**config.mk**
```make
export PLATFORM = asap7
export DESIGN_NAME = mem_writeback_flat
export DESIGN_NICKNAME = d
export VERILOG_FILES = /design/src/rtl/rv32_pkg.sv /design/src/rtl/mem_writeback_if.sv /design/src/rtl/mem_writeback_load_align.sv /design/src/rtl/mem_writeback.sv /design/src/flat_wrapper.sv
export SDC_FILE = /design/constraint.sdc
export NUM_CORES = 1
export LEC_CHECK = 0
export ABC_CLOCK_PERIOD_IN_PS = 313
export BUFFER_PORTS_ARGS = -buffer_cell BUFx2_ASAP7_75t_R
export CAP_MARGIN = 20
export CORE_ASPECT_RATIO = 1.25
export CORE_UTILIZATION = 40
export CORNER = TC
export CTS_CLUSTER_DIAMETER = 25
export DETAILED_ROUTE_END_ITERATION = 10
export PLACE_DENSITY = 0.68
export SLEW_MARGIN = 20
export SYNTH_ARGS = -nofsm -noshare
export SYNTH_HDL_FRONTEND = slang
export SYNTH_SLANG_ARGS = --single-unit
```
**constraint.sdc**
```tcl
# times in ps, capacitances in fF
create_clock -name clk -period 313 [get_ports clk]
set_input_delay 0 -clock clk [delete_from_list [all_inputs] [get_ports clk]]
set_output_delay 0 -clock clk [all_outputs]
set_load 2 [all_outputs]
```
**src/rtl/rv32_pkg.sv**
```systemverilog
// Shared RV32I back-end definitions: write-back select codes, load/store
// func3 codes, the canonical NOP and the pipeline-register layouts.
package rv32_pkg;

    localparam logic [1:0] WB_ALU = 2'b00;
    localparam logic [1:0] WB_MEM = 2'b01;
    localparam logic [1:0] WB_PC4 = 2'b10;

    localparam logic [2:0] F3_B  = 3'b000;
    localparam logic [2:0] F3_H  = 3'b001;
    localparam logic [2:0] F3_W  = 3'b010;
    localparam logic [2:0] F3_BU = 3'b100;
    localparam logic [2:0] F3_HU = 3'b101;

    localparam logic [31:0] NOP = 32'h0000_0013;

    typedef struct packed {
        logic [31:0] alu;
        logic [31:0] sdata;
        logic [31:0] pc4;
        logic [31:0] instr;
        logic [4:0]  rd;
        logic        w_en;
        logic        wd_en;
        logic        rd_en;
        logic [2:0]  op;
        logic [1:0]  wbsel;
    } exmem_t;

    typedef struct packed {
        logic [4:0]  rd;
        logic        w_en;
        logic [1:0]  wbsel;
        logic [2:0]  op;
        logic [1:0]  off;
        logic [31:0] alu;
        logic [31:0] pc4;
        logic [31:0] instr;
    } memwb_t;

endpackage

```
**src/rtl/mem_writeback_if.sv**
```systemverilog
// Data-memory port: address/strobes/store data out, synchronous read data in.
interface mem_writeback_if;

    logic [31:0] dmem_addr;
    logic [31:0] dmem_wdata;
    logic [3:0]  dmem_be;
    logic        dmem_we;
    logic        dmem_re;
    logic [31:0] dmem_rdata;

    modport master (
        output dmem_addr, dmem_wdata, dmem_be, dmem_we, dmem_re,
        input  dmem_rdata
    );

    modport slave (
        input  dmem_addr, dmem_wdata, dmem_be, dmem_we, dmem_re,
        output dmem_rdata
    );

endinterface

```
**src/rtl/mem_writeback_load_align.sv**
```systemverilog
// Load alignment: picks the addressed byte/half out of the read word and
// sign- or zero-extends it; undefined func3 codes return the whole word.
module load_align
    import rv32_pkg::*;
(
    input  logic [31:0] rdata_i,
    input  logic [1:0]  off_i,
    input  logic [2:0]  f3_i,
    output logic [31:0] data_o
);

    logic [7:0]  byte_v;
    logic [15:0] half_v;

    // Lane selection and extension
    always_comb begin
        case (off_i)
            2'd0:    byte_v = rdata_i[7:0];
            2'd1:    byte_v = rdata_i[15:8];
            2'd2:    byte_v = rdata_i[23:16];
            default: byte_v = rdata_i[31:24];
        endcase
        half_v = off_i[1] ? rdata_i[31:16] : rdata_i[15:0];
        case (f3_i)
            F3_B:    data_o = {{24{byte_v[7]}}, byte_v};
            F3_BU:   data_o = {24'b0, byte_v};
            F3_H:    data_o = {{16{half_v[15]}}, half_v};
            F3_HU:   data_o = {16'b0, half_v};
            default: data_o = rdata_i;
        endcase
    end

endmodule

```
**src/rtl/mem_writeback.sv**
```systemverilog
// RV32I back end: EX/MEM and MEM/WB pipeline registers, data-memory port
// drive and write-back value selection for the register file.
module mem_writeback
    import rv32_pkg::*;
#(
    parameter int XLEN = 32
) (
    input  logic            clk,
    input  logic            rst,
    input  logic            Flush,
    input  logic [XLEN-1:0] ALUResultE,
    input  logic [XLEN-1:0] StoreDataE,
    input  logic [XLEN-1:0] PCE_4,
    input  logic [XLEN-1:0] Instruction_Execute,
    input  logic [4:0]      RDE,
    input  logic            w_enE,
    input  logic            wd_enE,
    input  logic            rd_enE,
    input  logic [2:0]      op_selE,
    input  logic [1:0]      WBSelE,
    mem_writeback_if.master dmem,
    output logic [XLEN-1:0] ALUResultM,
    output logic [4:0]      RDM,
    output logic            w_enM,
    output logic            w_enW,
    output logic [4:0]      RDW,
    output logic [XLEN-1:0] result,
    output logic [XLEN-1:0] Instruction_W
);

    exmem_t      exmem_d, exmem_q;
    memwb_t      memwb_d, memwb_q;
    logic [31:0] load_data;
    logic [1:0]  off_m;

    // EX/MEM capture; a flushed slot becomes a NOP bubble with all enables low
    always_comb begin
        exmem_d = '0;
        if (Flush) begin
            exmem_d.instr = NOP;
        end else begin
            exmem_d.alu   = ALUResultE;
            exmem_d.sdata = StoreDataE;
            exmem_d.pc4   = PCE_4;
            exmem_d.instr = Instruction_Execute;
            exmem_d.rd    = RDE;
            exmem_d.w_en  = w_enE;
            exmem_d.wd_en = wd_enE;
            exmem_d.rd_en = rd_enE;
            exmem_d.op    = op_selE;
            exmem_d.wbsel = WBSelE;
        end
    end

    // EX/MEM register
    always_ff @(posedge clk or negedge rst) begin
        if (!rst) exmem_q <= '0;
        else      exmem_q <= exmem_d;
    end

    assign off_m = exmem_q.alu[1:0];

    // Memory port: lane-replicated store data and width-based byte enables
    always_comb begin
        dmem.dmem_addr = {exmem_q.alu[31:2], 2'b00};
        dmem.dmem_we   = exmem_q.wd_en;
        dmem.dmem_re   = exmem_q.rd_en;
        case (exmem_q.op[1:0])
            2'b00: begin
                dmem.dmem_wdata = {4{exmem_q.sdata[7:0]}};
                dmem.dmem_be    = 4'b0001 << off_m;
            end
            2'b01: begin
                dmem.dmem_wdata = {2{exmem_q.sdata[15:0]}};
                dmem.dmem_be    = off_m[1] ? 4'b1100 : 4'b0011;
            end
            default: begin
                dmem.dmem_wdata = exmem_q.sdata;
                dmem.dmem_be    = 4'b1111;
            end
        endcase
        if (!(exmem_q.wd_en || exmem_q.rd_en)) dmem.dmem_be = '0;
    end

    assign ALUResultM = exmem_q.alu;
    assign RDM        = exmem_q.rd;
    assign w_enM      = exmem_q.w_en;

    // MEM/WB capture; in-flight M instructions always retire
    always_comb begin
        memwb_d       = '0;
        memwb_d.rd    = exmem_q.rd;
        memwb_d.w_en  = exmem_q.w_en;
        memwb_d.wbsel = exmem_q.wbsel;
        memwb_d.op    = exmem_q.op;
        memwb_d.off   = off_m;
        memwb_d.alu   = exmem_q.alu;
        memwb_d.pc4   = exmem_q.pc4;
        memwb_d.instr = exmem_q.instr;
    end

    // MEM/WB register
    always_ff @(posedge clk or negedge rst) begin
        if (!rst) memwb_q <= '0;
        else      memwb_q <= memwb_d;
    end

    load_align u_load_align (
        .rdata_i (dmem.dmem_rdata),
        .off_i   (memwb_q.off),
        .f3_i    (memwb_q.op),
        .data_o  (load_data)
    );

    // Write-back value select
    always_comb begin
        case (memwb_q.wbsel)
            WB_MEM:  result = load_data;
            WB_PC4:  result = memwb_q.pc4;
            default: result = memwb_q.alu;
        endcase
    end

    assign w_enW         = memwb_q.w_en && (memwb_q.rd != 5'd0);
    assign RDW           = memwb_q.rd;
    assign Instruction_W = memwb_q.instr;

endmodule

```
**src/flat_wrapper.sv**
```systemverilog
// flat-port wrapper written by rule: the top's interface ports become plain ports
module mem_writeback_flat import rv32_pkg::*;
#(
    parameter int XLEN = 32
)
  (clk, rst, Flush, ALUResultE, StoreDataE, PCE_4, Instruction_Execute, RDE, w_enE, wd_enE, rd_enE, op_selE, WBSelE, ALUResultM, RDM, w_enM, w_enW, RDW, result, Instruction_W, dmem_dmem_addr, dmem_dmem_wdata, dmem_dmem_be, dmem_dmem_we, dmem_dmem_re, dmem_dmem_rdata);
  mem_writeback_if dmem_i ();
  input  logic clk;
  input  logic rst;
  input  logic Flush;
  input  logic [XLEN-1:0] ALUResultE;
  input  logic [XLEN-1:0] StoreDataE;
  input  logic [XLEN-1:0] PCE_4;
  input  logic [XLEN-1:0] Instruction_Execute;
  input  logic [4:0] RDE;
  input  logic w_enE;
  input  logic wd_enE;
  input  logic rd_enE;
  input  logic [2:0] op_selE;
  input  logic [1:0] WBSelE;
  output logic [XLEN-1:0] ALUResultM;
  output logic [4:0] RDM;
  output logic w_enM;
  output logic w_enW;
  output logic [4:0] RDW;
  output logic [XLEN-1:0] result;
  output logic [XLEN-1:0] Instruction_W;
  output wire logic [$bits(dmem_i.dmem_addr)-1:0] dmem_dmem_addr;
  output wire logic [$bits(dmem_i.dmem_wdata)-1:0] dmem_dmem_wdata;
  output wire logic [$bits(dmem_i.dmem_be)-1:0] dmem_dmem_be;
  output wire logic [$bits(dmem_i.dmem_we)-1:0] dmem_dmem_we;
  output wire logic [$bits(dmem_i.dmem_re)-1:0] dmem_dmem_re;
  input wire logic [$bits(dmem_i.dmem_rdata)-1:0] dmem_dmem_rdata;
  assign dmem_dmem_addr = dmem_i.dmem_addr;
  assign dmem_dmem_wdata = dmem_i.dmem_wdata;
  assign dmem_dmem_be = dmem_i.dmem_be;
  assign dmem_dmem_we = dmem_i.dmem_we;
  assign dmem_dmem_re = dmem_i.dmem_re;
  assign dmem_i.dmem_rdata = dmem_dmem_rdata;
  mem_writeback #(.XLEN(XLEN)) u_core (.clk(clk), .rst(rst), .Flush(Flush), .ALUResultE(ALUResultE), .StoreDataE(StoreDataE), .PCE_4(PCE_4), .Instruction_Execute(Instruction_Execute), .RDE(RDE), .w_enE(w_enE), .wd_enE(wd_enE), .rd_enE(rd_enE), .op_selE(op_selE), .WBSelE(WBSelE), .dmem(dmem_i), .ALUResultM(ALUResultM), .RDM(RDM), .w_enM(w_enM), .w_enW(w_enW), .RDW(RDW), .result(result), .Instruction_W(Instruction_W));
endmodule
```
Word level (Yosys, flattened, before mapping) --
Index checks and enable logic that the tools add are counted.
Cells by class: shifts and indexed selects 1, equality and inequality tests 8, mux-type cells 11, reduce and logical (&&, ||, !) cells 6
Operator list (count):
- $pmux 32 s2 | 2
- $pmux 32 s4 | 1
- $mux 96 | 1
- $mux 32 | 1
- $pmux 8 s3 | 1
- $mux 16 | 1
- $mux 13 | 1
- $mux 4 | 2
- $pmux 4 s2 | 1
- $eq 2x1->1 const B | 3
- $eq 3x3->1 const B | 2
- $reduce_bool 5->1 | 1
- $eq 2x2->1 const B | 2
- $logic_not 2->1 | 2
- $shl 1x2->4 const A | 1
- $eq 3x1->1 const B | 1
- $logic_not 3->1 | 1
- $logic_and 1x1->1 | 1
- $logic_or 1x1->1 | 1
Word-level totals: flip-flop bits (word level) 250, output and inout bits 178, logic and storage cells 44, input port bits 176

Longest topological paths before layout --
Gate-level depths: netlist of the first run.
depth in word-level cells 4, depth in mapped cells 7, mapped depth without buffers 5

Cells and area by module --
Synthesis of the first run repeated with hierarchy kept, for this count alone.
Unflattened totals: cells, all modules 1049, area total of the unflattened synthesis 158.149 sq um
By module, submodules not included:
- mem_writeback | cells an instance 913, times used 1, area an instance 144.634 sq um, seq. area each 94.012 sq um
- load_align | cells an instance 136, times used 1, area an instance 13.516 sq um, seq. area each 0.000 sq um

Least setup slack after synthesis of the first run --
OpenSTA, ideal clock, no wires.
path kind register -> output, start point reg u_core.memwb_q[65] (netlist name), end point out result[21], required time 313.0 ps, buffers on the path 2, cell stages (with the launch flop) 8, arrival 247.0 ps, slack 66.0 ps, cell sequence DFFASRHQNx1 BUFx12f AND2x4 AO21x1 OA211x2 BUFx6f AO221x1 AO21x2
RTL lines:
- end, declared | line flat_wrapper.sv:26 | output logic [XLEN-1:0] result;

==> out/summary.txt, run 1 <==
status: complete, but fails checks
failing checks: hold timing, setup timing
global-route wire length before repair: 6084 µm
antenna viol nets, final: 0
Residual DRC: 0
commonest non-fill, non-tap cell in the layout: BUFx2
f_max: 2.763 GHz
PwrDens: 7859 nW/µm²
final net count: 2325
routed len/inst: 1.986 µm
Slew @ Worst Pin: 136.4 ps
RSZ-0062 raised after global routing: yes
Leak: 170.7 nW
Initial Utilization: 40.62%
Yosys warnings: 1
vias in the first global route: 11679
path type of the worst setup path: reg2out
Max Cap Viol: 0
hold depth: 6
Synth Instances: 1034
GRT Util Overall: 10.06%
RD Place Congestion: 0.5904
Final Hold Slack: -0.6274 ps
CP arrival: 362 ps
Seq/Total Area, Yosys: 59.75%
Slew Viols, Final: 0
DP HPWL: 2784 µm
Die W: 19.74 µm
clock sinks: 248
CORE AREA: 387.4 µm²
Hold Path Origin: Instruction_Execute[2]
reg2reg end: u_core.memwb_q[99]
Crit path required time: 313 ps
DR vias/cell: 5.900
Syn-to-layout area delta: 54.33%
worst vdd ir: 0.004214 V
ys flop type: DFFASRHQNx1
Place WS: 16.18 ps
Clock power frac: 35.4%
Final setup viols: 32
min Tclk post-route: 361.9 ps
final period utilization: 115.6%
drt first-iter violations: 351
H-tree depth: 1
syn_area_per_cell: 0.1522 µm²
GRT overflow: 0
Placement Rows: 81
most frequent cells in the layout: BUFx2, DFFASRHQNx1, TIEHIx1
DR vias: 13682
min-delay worst type: in2reg
slew margin rel.: 57.36%
clock skew: 8.977 ps
post-route setup slack: -48.92 ps
Fill cells: 1750
Hold EP: u_core.exmem_q[15]
register area: 94.01 µm²
worst r2r src: u_core.exmem_q[3]
Clk Tree Root Cell: BUFx8
die height: 24.17 µm
Clock Path Buffers: 3
die footprint: 477.1 µm²
Post-synth ARST share: 100.0%
CP Capture Type: output pin
DRT Pass-1 Iters: 4
reg-to-reg setup timing slack: 146 ps
Clock transition at path regs: 20 ps
final hold vios: 2
largest net degree at the start of global routing: 65
CP Launch Type: flip-flop
IO buf count: 351
IO Pins: 354
worst-skew pair later-pin latency: 85 ps
CTS buffer count: 15
share of post-route cells with drive strength above 1: 60.22%
Synth Register Bits: 248
Post-Route WL: 4606 µm
Mapped Area: 157.3 µm²
post-synthesis cell type count: 33
area of the multi-input gates: 42.50 µm²
r2r worst-path depth: 2
P_sw: 587.9 µW
CTS tree: done
Sw Share: 30.81%
critical path startpoint: u_core.memwb_q[65]
Max FO, Critical Path: 9
Int Power: 1.320 mW
number of diodes: 0
Sequential Power Share: 38.0%
Logic pwr share: 26.6%
-- sequential cells by signal, summed over array words and instances, names as in the netlist --
register / flops
u_core.memwb_q: 70
u_core.dmem.dmem_we: 1
u_core.dmem.dmem_re: 1
u_core.Instruction_W: 32
u_core.RDW: 5
u_core.ALUResultM: 32
u_core.RDM: 5
u_core.w_enM: 1
u_core.exmem_q: 101
-- power by group through the flow --
stage / sequential [mW] / combinational (mW) / clock, mW
finish: 0.726 / 0.508 / 0.675
global route: 0.727 / 0.529 / 0.704
CTS: 0.726 / 0.432 / 0.679
detailed placement: 0.741 / 0.348 / 0
global placement: 0.740 / 0.346 / 0
floorplan: 0.738 / 0.238 / 0
-- metal layers --
| layer | global-route usage [%] | part of all wire, % | vias to the layer above | wire (µm) |
|---|---|---|---|---|
| M1 | - | - | 5045 | - |
| M2 | 18.91 | 29 | 7232 | 1351 |
| M3 | 21.54 | 51 | 1155 | 2361 |
| M4 | 4.643 | 13 | 246 | 610 |
| M5 | 4.210 | 5.9 | 2 | 273 |
| M6 | 0.01304 | 0 | 2 | 0 |
| M7 | 0.1993 | 0.20 | - | 9 |
-- cell usage after synthesis, drive strengths merged (9+ instances only) --
cell type / count / area (µm²)
AND2: 167 / 14.67
AO21: 47 / 4.272
AO221: 23 / 3.441
AOI21: 24 / 2.799
BUF: 161 / 12.32
DFFASRHQN: 248 / 94.01
INV: 195 / 8.617
NAND2: 49 / 4.287
OA21: 20 / 2.041
OA211: 40 / 4.666
OR2: 9 / 0.7873
OR3: 17 / 1.487
-- per-stage QoR --
step	cells	cell area (µm²)	total power, mW	TNS, ps	util [%]
after floorplan	1282	168.2	0.9758	0	-
after global placement	1654	188.7	1.085	0	48.72
after detailed placement	1654	188.7	1.088	0	48.72
after CTS	2031	221.3	1.836	-1337	57.13
after global routing	2319	242.8	1.960	-1643	62.68
final	2319	242.8	1.908	-1333	62.68
-- cells by family (layout without fill, tap and decap cells) --
family                 Yosys count  after routing  synth area share, %
buffers and inverters          356           1230                13.31
AND/OR/NAND/NOR                255            255                14.28
flip-flops                     248            248                59.75
AO/OA/AOI/OAI                  173            174                12.60
other                            2            250              0.05560
-- critical path, stage by stage, from the launching register on --
cell,delay [ps]
DFFASRHQNx1,65
BUFx6f,29
AND2x4,21
AO21x1,29
OA211x2,49
AO221x2,40
AO21x1,22
BUFx3,20
-- repair_timing --
action                                  4_1_cts  5_1_grt
hold buffers                                341      285
setup buffers                                 9        2
gates cloned                                  2        1
endpoints found under the setup margin       40       40
hold endpoints to repair                    319      141
pin swaps                                     8        7
-- cell type report --
type	count	area share [%]
sequential	248	38.72
timing repair buffer	1010	31.47
multi-input combinational	429	17.50
tie	250	4.503
inverter	195	3.579
clock buffer	20	2.048
tap	162	1.945
clock inverter	5	0.2342
-- worst max path at each step --
stage | slack, ps | to | depth (start not counted)
after floorplan | 66 | result[21] | 7
final | -49 | result[20] | 7
after global placement | 22 | result[9] | 7
after detailed placement | 16 | result[12] | 7
after global routing | -59 | result[23] | 7
after CTS | -51 | result[23] | 7
No activity file was read; power rests on OpenSTA's default activity.
==> run 2: changes to the inputs <==
- ABC_CLOCK_PERIOD_IN_PS: 313 -> 412
- clock period: 313 -> 412 ps (I/O delays scaled with it)
==> run 2 against run 1 <==
The run ends with slew limit unresolved. Cell area is 2.0% lower. Sequential power decreased by 24%. Register-to-register slack gained 68 ps. Clock skew down 1.8 ps. Sequential cell count is the same. Non-clock buffer count decreased by 44. Global-route usage down 0.51 points. Die area unchanged. Via count fell by 5.3%. Total power shrank 25%. Utilization is 1.3 points lower. Critical path type unchanged. Highest routed layer is now M5.
==> out/summary.txt, run 2 (same netlist as run 1, synthesis figures left out) <==
biggest regs: u_core.exmem_q: 101 flops, u_core.memwb_q: 70 flops (unchanged)
Max FO, Critical Path: 19 (was 9)
worst-skew pair later-pin latency: 81 ps (was 85 ps)
CP Capture Type: output pin (unchanged)
Setup Total Neg Slack: 0 ps (was -1333 ps)
vias in the first global route: 11403 (was 11679)
Initial Utilization: 40.62% (unchanged)
Syn-to-layout area delta: 51.22% (was 54.33%)
drt first-iter violations: 404 (was 351)
Crit path required time: 412 ps (was 313 ps)
GRT Util Overall: 9.556% (was 10.06%)
DR vias/cell: 5.696 (was 5.900)
number of diodes: 0 (unchanged)
cell count after placement: 1646 (was 1654)
Sw Share: 29.74% (was 30.81%)
most frequent cells in the layout: BUFx2, DFFASRHQNx1, TIEHIx1 (unchanged)
PwrDens: 6039 nW/µm² (was 7859 nW/µm²)
CORE AREA: 387.4 µm² (unchanged)
RSZ-0062 raised after global routing: no (was yes)
DRT Pass-1 Iters: 5 (was 4)
largest reg by FF count: u_core.exmem_q (unchanged)
Slew @ Worst Pin: 327.6 ps (was 136.4 ps)
min Tclk post-route: 380.6 ps
Post-Route WL: 4265 µm (was 4606 µm)
Residual DRC: 0 (unchanged)
failing checks: slew limit (was hold timing, setup timing)
Sequential Power Share: 38.4% (was 38.0%)
critical-path cell list: BUFx3 > INVx6 > AO211x2 > AND5x1 > OR3x1 > OA211x2 > BUFx2 (was BUFx6f > AND2x4 > AO21x1 > OA211x2 > AO221x2 > AO21x1 > BUFx3)
IO Pins: 354 (unchanged)
routed len/inst: 1.876 µm (was 1.986 µm)
Leak: 163.5 nW (was 170.7 nW)
Clock power frac: 36.1% (was 35.4%)
global-route wire length before repair: 5842 µm (was 6084 µm)
Die W: 19.74 µm (unchanged)
die height: 24.17 µm (unchanged)
commonest non-fill, non-tap cell in the layout: BUFx2 (unchanged)
RD Place Congestion: 0.6109 (was 0.5904)
IO buf count: 351 (unchanged)
Logic pwr share: 25.5% (was 26.6%)
final period utilization: 92.37%
H-tree depth: 1 (unchanged)
final hold vios: 0 (was 2)
slew margin rel.: -2.368% (was 57.36%)
GRT overflow: 0 (unchanged)
CP Launch Type: flip-flop (unchanged)
clock sinks: 248 (unchanged)
P_sw: 427.3 µW (was 587.9 µW)
die footprint: 477.1 µm² (unchanged)
Max Cap Viol: 0 (unchanged)
worst vdd ir: 0.002855 V (was 0.004214 V)
CP peak stage delay: 56 ps (was 65 ps)
largest net degree at the start of global routing: 139 (was 65)
fin area: 237.9 µm² (was 242.8 µm²)
path type of the worst setup path: reg2out (unchanged)
CP arrival: 381 ps (was 362 ps)
status: complete, but fails checks (unchanged)
Non-Filler Instances: 2274 (was 2319)
min-delay worst type: in2reg (unchanged)
DR vias: 12953 (was 13682)
CTS buffer count: 15 (unchanged)
Slew Viols, Final: 16 (was 0)
Final Hold Slack: 3.053 ps (was -0.6274 ps)
share of post-route cells with drive strength above 1: 59.23% (was 60.22%)
Clk Tree Root Cell: BUFx8 (unchanged)
Int Power: 1.009 mW (was 1.320 mW)
max reg flops: 101 (unchanged)
Final setup viols: 0 (was 32)
f_max: 2.628 GHz
fin util: 61.42% (was 62.68%)
Clock transition at path regs: 18 ps (was 20 ps)
CTS tree: done (unchanged)
Placement Rows: 81 (unchanged)
antenna viol nets, final: 0 (unchanged)
DP HPWL: 2642 µm (was 2784 µm)
final net count: 2280 (was 2325)
DP Area: 187.7 µm² (was 188.7 µm²)
CP max-delay cell: DFFASRHQNx1 (unchanged)
clock skew: 7.128 ps (was 8.977 ps)
Clock Path Buffers: 3 (unchanged)
-- run 2: changes by cell type in the layout (fill, tap and decap cells not counted), sizes merged --
cell and delta:
INV -1, BUF -43, OA211 -1
-- run 2: timing repair --
action                                  4_1_cts  5_1_grt
endpoints found under the setup margin        6        0
hold buffers                                335      266
endpoints found under the hold margin       266      141
setup buffers                                 1        0
-- run 2: final timing paths --
kind | start | cells past startpoint | to | slack (ps)
min reg2reg | u_core.exmem_q[39] | 1 | u_core.Instruction_W[26] | 41
max reg2reg | u_core.exmem_q[2] | 1 | u_core.memwb_q[98] | 214
min in group asynchronous | rst | 6 | u_core.memwb_q[85] | 24
max in group asynchronous | rst | 7 | u_core.exmem_q[106] | 278
max | u_core.memwb_q[65] | 7 | result[12] | 31
min | Instruction_Execute[13] | 6 | u_core.exmem_q[26] | 3
-- run 2: layer usage --
layer / share of wire [%] / global-route usage [%] / wire length, µm / vias up
M4: 12 / 4.339 / 517 / 199
M2: 30 / 18.35 / 1294 / 6840
M5: 5.1 / 3.855 / 219 / 0
M1: - / - / - / 4952
M6: 0 / 0 / 0 / 0
M3: 52 / 20.41 / 2234 / 962
M7: 0 / 0 / 0 / -
-- run 2: power by group through the flow --
stage / registers [mW] / logic [mW] / clock network (mW)
after floorplan: 0.561 / 0.181 / 0
after global placement: 0.563 / 0.260 / 0
after detailed placement: 0.563 / 0.261 / 0
after CTS: 0.552 / 0.315 / 0.526
after global routing: 0.553 / 0.383 / 0.545
final: 0.552 / 0.366 / 0.519
-- run 2: final cells by class --
type,instances,area [µm²]
flip-flops and latches,248,94.01
repair buffers,966,71.53
well taps,162,4.724
multi-input cells,428,42.30
clock inverters,4,0.3645
clock buffers,21,5.380
inverters,195,8.675
tie cells,250,10.94
fillers,1763,149.4
-- run 2: stage by stage --
stage	worst slack (ps)	total power [mW]
6_report	31.42	1.437
5_1_grt	12.94	1.481
4_1_cts	28.81	1.393
3_5_place_dp	65.33	0.8244
3_3_place_gp	74.60	0.8223
2_1_floorplan	165.0	0.7413
-- run 2: worst max-delay path: cells and delay by family (launching register included) --
kind                   cells  cell delay [ps]
DFF                        1               56
AOI/OAI and AO/OA          2               67
buffers and inverters      3               87
and+or+nand+nor            2               81
==> run 3: changes to the inputs <==
- CELL_PAD_IN_SITES_DETAIL_PLACEMENT: default -> 2
- CELL_PAD_IN_SITES_GLOBAL_PLACEMENT: default -> 2
- CORE_UTILIZATION: 40 -> 35
- PLACE_DENSITY: 0.68 -> 0.85
==> run 3 against run 2 <==
The run ends with hold timing unresolved. Cell count rose by 1.3%. Sequential power rose by 1%. Count of clock-buffer cells in the layout fell by 4. Sequential share of layout area fell by 0.19 points. Worst hold slack got worse by 6.9 ps. Wire length rose by 64%. Non-clock buffer count rose by 21. Global-route usage rose by 2.5 points. Fmax fell by 4.4%. Cell area rose by 0.47%. First-iteration DRC count fell by 15%. Critical endpoint is now result[29]. Largest cell class unchanged. Highest routed layer is now M7.
==> out/summary.txt, run 3 (same netlist as run 1, synthesis figures left out) <==
IO buf count: 351 (unchanged)
worst r2r src: u_core.exmem_q[3] (was u_core.exmem_q[2])
CTS buffer count: 15 (unchanged)
IO Pins: 354 (unchanged)
DP HPWL: 3120 µm (was 2642 µm)
global-route wire length before repair: 7973 µm (was 5842 µm)
Residual DRC: 0 (unchanged)
cell count after placement: 1656 (was 1646)
Int Power: 975.2 µW (was 1.009 mW)
Clock transition at path regs: 28 ps (was 18 ps)
Placement Rows: 87 (was 81)
Clock power frac: 34.6% (was 36.1%)
register area: 94.01 µm² (unchanged)
largest net degree at the start of global routing: 108 (was 139)
Slew Viols, Final: 0 (was 16)
GRT Util Overall: 12.04% (was 9.556%)
clock skew: 6.711 ps (was 7.128 ps)
H-tree depth: 1 (unchanged)
worst vdd ir: 0.002974 V (was 0.002855 V)
slew margin rel.: 36.06% (was -2.368%)
Initial Utilization: 35.44% (was 40.62%)
overall power: 1.451 mW (was 1.437 mW)
DRT Pass-1 Iters: 5 (unchanged)
Place WS: 56.26 ps (was 65.33 ps)
Syn-to-layout area delta: 51.93% (was 51.22%)
Sw Share: 32.78% (was 29.74%)
CP Launch Type: flip-flop (unchanged)
DR vias/cell: 6.420 (was 5.696)
antenna viol nets, final: 0 (unchanged)
Setup Total Neg Slack: 0 ps (unchanged)
final hold vios: 2 (was 0)
Final setup viols: 0 (unchanged)
max reg flops: 101 (unchanged)
Leak: 163.8 nW (was 163.5 nW)
critical-path cell list: INVx2 > BUFx3 > AO221x1 > AO21x2 > BUFx2 (was BUFx3 > INVx6 > AO211x2 > AND5x1 > OR3x1 > OA211x2 > BUFx2)
failing checks: hold timing (was slew limit)
status: complete, but fails checks (unchanged)
clock sinks: 248 (unchanged)
P_sw: 475.6 µW (was 427.3 µW)
largest reg by FF count: u_core.exmem_q (unchanged)
path type of the worst setup path: reg2out (unchanged)
reg2reg end: u_core.memwb_q[99] (was u_core.memwb_q[98])
drt first-iter violations: 342 (was 404)
Sequential Power Share: 38.4% (about the same)
final net count: 2301 (was 2280)
Max Cap Viol: 0 (unchanged)
commonest non-fill, non-tap cell in the layout: BUFx2 (unchanged)
routed len/inst: 3.045 µm (was 1.876 µm)
worst-skew pair later-pin latency: 84 ps (was 81 ps)
die height: 25.70 µm (was 24.17 µm)
Fill cells: 3243 (was 1763)
die footprint: 538.8 µm² (was 477.1 µm²)
PwrDens: 6070 nW/µm² (was 6039 nW/µm²)
min-delay worst type: in2reg (unchanged)
final period utilization: 96.62% (was 92.37%)
min Tclk post-route: 398.1 ps (was 380.6 ps)
number of diodes: 0 (unchanged)
post-route setup slack: 13.94 ps (was 31.42 ps)
CP peak stage delay: 76 ps (was 56 ps)
vias in the first global route: 12484 (was 11403)
Final Hold Slack: -3.875 ps (was 3.053 ps)
CP Capture Type: output pin (unchanged)
Logic pwr share: 26.9% (was 25.5%)
GRT overflow: 0 (unchanged)
CORE AREA: 444.0 µm² (was 387.4 µm²)
Max FO, Critical Path: 41 (was 19)
Setup crit end: result[29] (was result[12])
CP arrival: 398 ps (was 381 ps)
Die W: 20.96 µm (was 19.74 µm)
Crit path required time: 412 ps (about the same)
Slew @ Worst Pin: 204.6 ps (was 327.6 ps)
share of post-route cells with drive strength above 1: 59.61% (was 59.23%)
biggest regs: u_core.exmem_q: 101 flops, u_core.memwb_q: 70 flops (unchanged)
critical path startpoint: u_core.memwb_q[102] (was u_core.memwb_q[65])
CTS tree: done (unchanged)
Non-Filler Instances: 2303 (was 2274)
RD Place Congestion: 0.5835 (was 0.6109)
DR vias: 14785 (was 12953)
reg-to-reg setup timing slack: 166 ps (was 214 ps)
area of the multi-input gates: 42.30 µm² (unchanged)
Clock Path Buffers: 3 (unchanged)
CP max-delay cell: INVx2 (was DFFASRHQNx1)
most frequent cells in the layout: BUFx2, DFFASRHQNx1, TIEHIx1 (unchanged)
r2r worst-path depth: 1 (unchanged)
f_max: 2.512 GHz (was 2.628 GHz)
Post-Route WL: 7012 µm (was 4265 µm)
RSZ-0062 raised after global routing: no (unchanged)
Clk Tree Root Cell: BUFx8 (unchanged)
run 3: changes by cell type in the layout (fill, tap and decap cells not counted):
cell    delta
INVx2      +1
BUFx2     +23
INVx5      -1
INVx8      +2
BUFx6f     +1
BUFx8      -2
INVx6      -1
INVx1      -1
BUFx10     -3
BUFx3      -2
run 3: area by class of cell:
type                            count  share of cell area [%]
Clock buffer                       17                   1.934
Clock inverter                      4                  0.1830
Inverter                          195                   3.635
Multi-Input combinational cell    428                   17.69
Sequential cell                   248                   39.33
Tap cell                          174                   2.123
Tie cell                          250                   4.575
Timing Repair Buffer              987                   30.53
run 3: critical path: cells and delay by family, from the launching register on:
family,cells,cell delay [ps]
AO/OA/AOI/OAI,2,54
buffers and inverters,3,156
flip-flops,1,71
run 3: power by group through the flow:
stage	clock (mW)	combinational, mW	sequential (mW)
final	0.503	0.391	0.558
after global routing	0.518	0.406	0.558
after CTS	0.497	0.320	0.553
after detailed placement	0	0.264	0.564
after global placement	0	0.261	0.564
after floorplan	0	0.181	0.561
run 3: how the worst min path moves through the flow:
stage / start / to / cells after the start
after CTS: StoreDataE[3] / u_core.exmem_q[80] / 2
after floorplan: rst / u_core.ALUResultM[0] / 0
after global placement: rst / u_core.Instruction_W[27] / 1
after global routing: StoreDataE[24] / u_core.exmem_q[101] / 6
after detailed placement: rst / u_core.Instruction_W[19] / 1
final: Instruction_Execute[27] / u_core.exmem_q[40] / 6
run 3: routing by layer:
metal | up-vias | routed length, µm | global-route usage, %
M7 | - | 5 | 0
M1 | 4990 | - | -
M4 | 231 | 869 | 5.175
M2 | 8209 | 2180 | 24.78
M6 | 4 | 8 | 0
M5 | 4 | 323 | 3.318
M3 | 1347 | 3624 | 25.57
run 3: per-stage QoR:
step,utilization (%),instance area (µm²)
finish,53.84,239.0
global route,53.84,239.0
CTS,49.01,217.6
detailed placement,42.31,187.8
global placement,42.31,187.8
floorplan,-,168.2
run 3: timing repair:
item | CTS | global route
endpoints found under the setup margin | 6 | 11
setup buffers | 1 | 0
hold buffers | 336 | 288
cloned | 0 | 0
hold endpoints to repair | 248 | 141
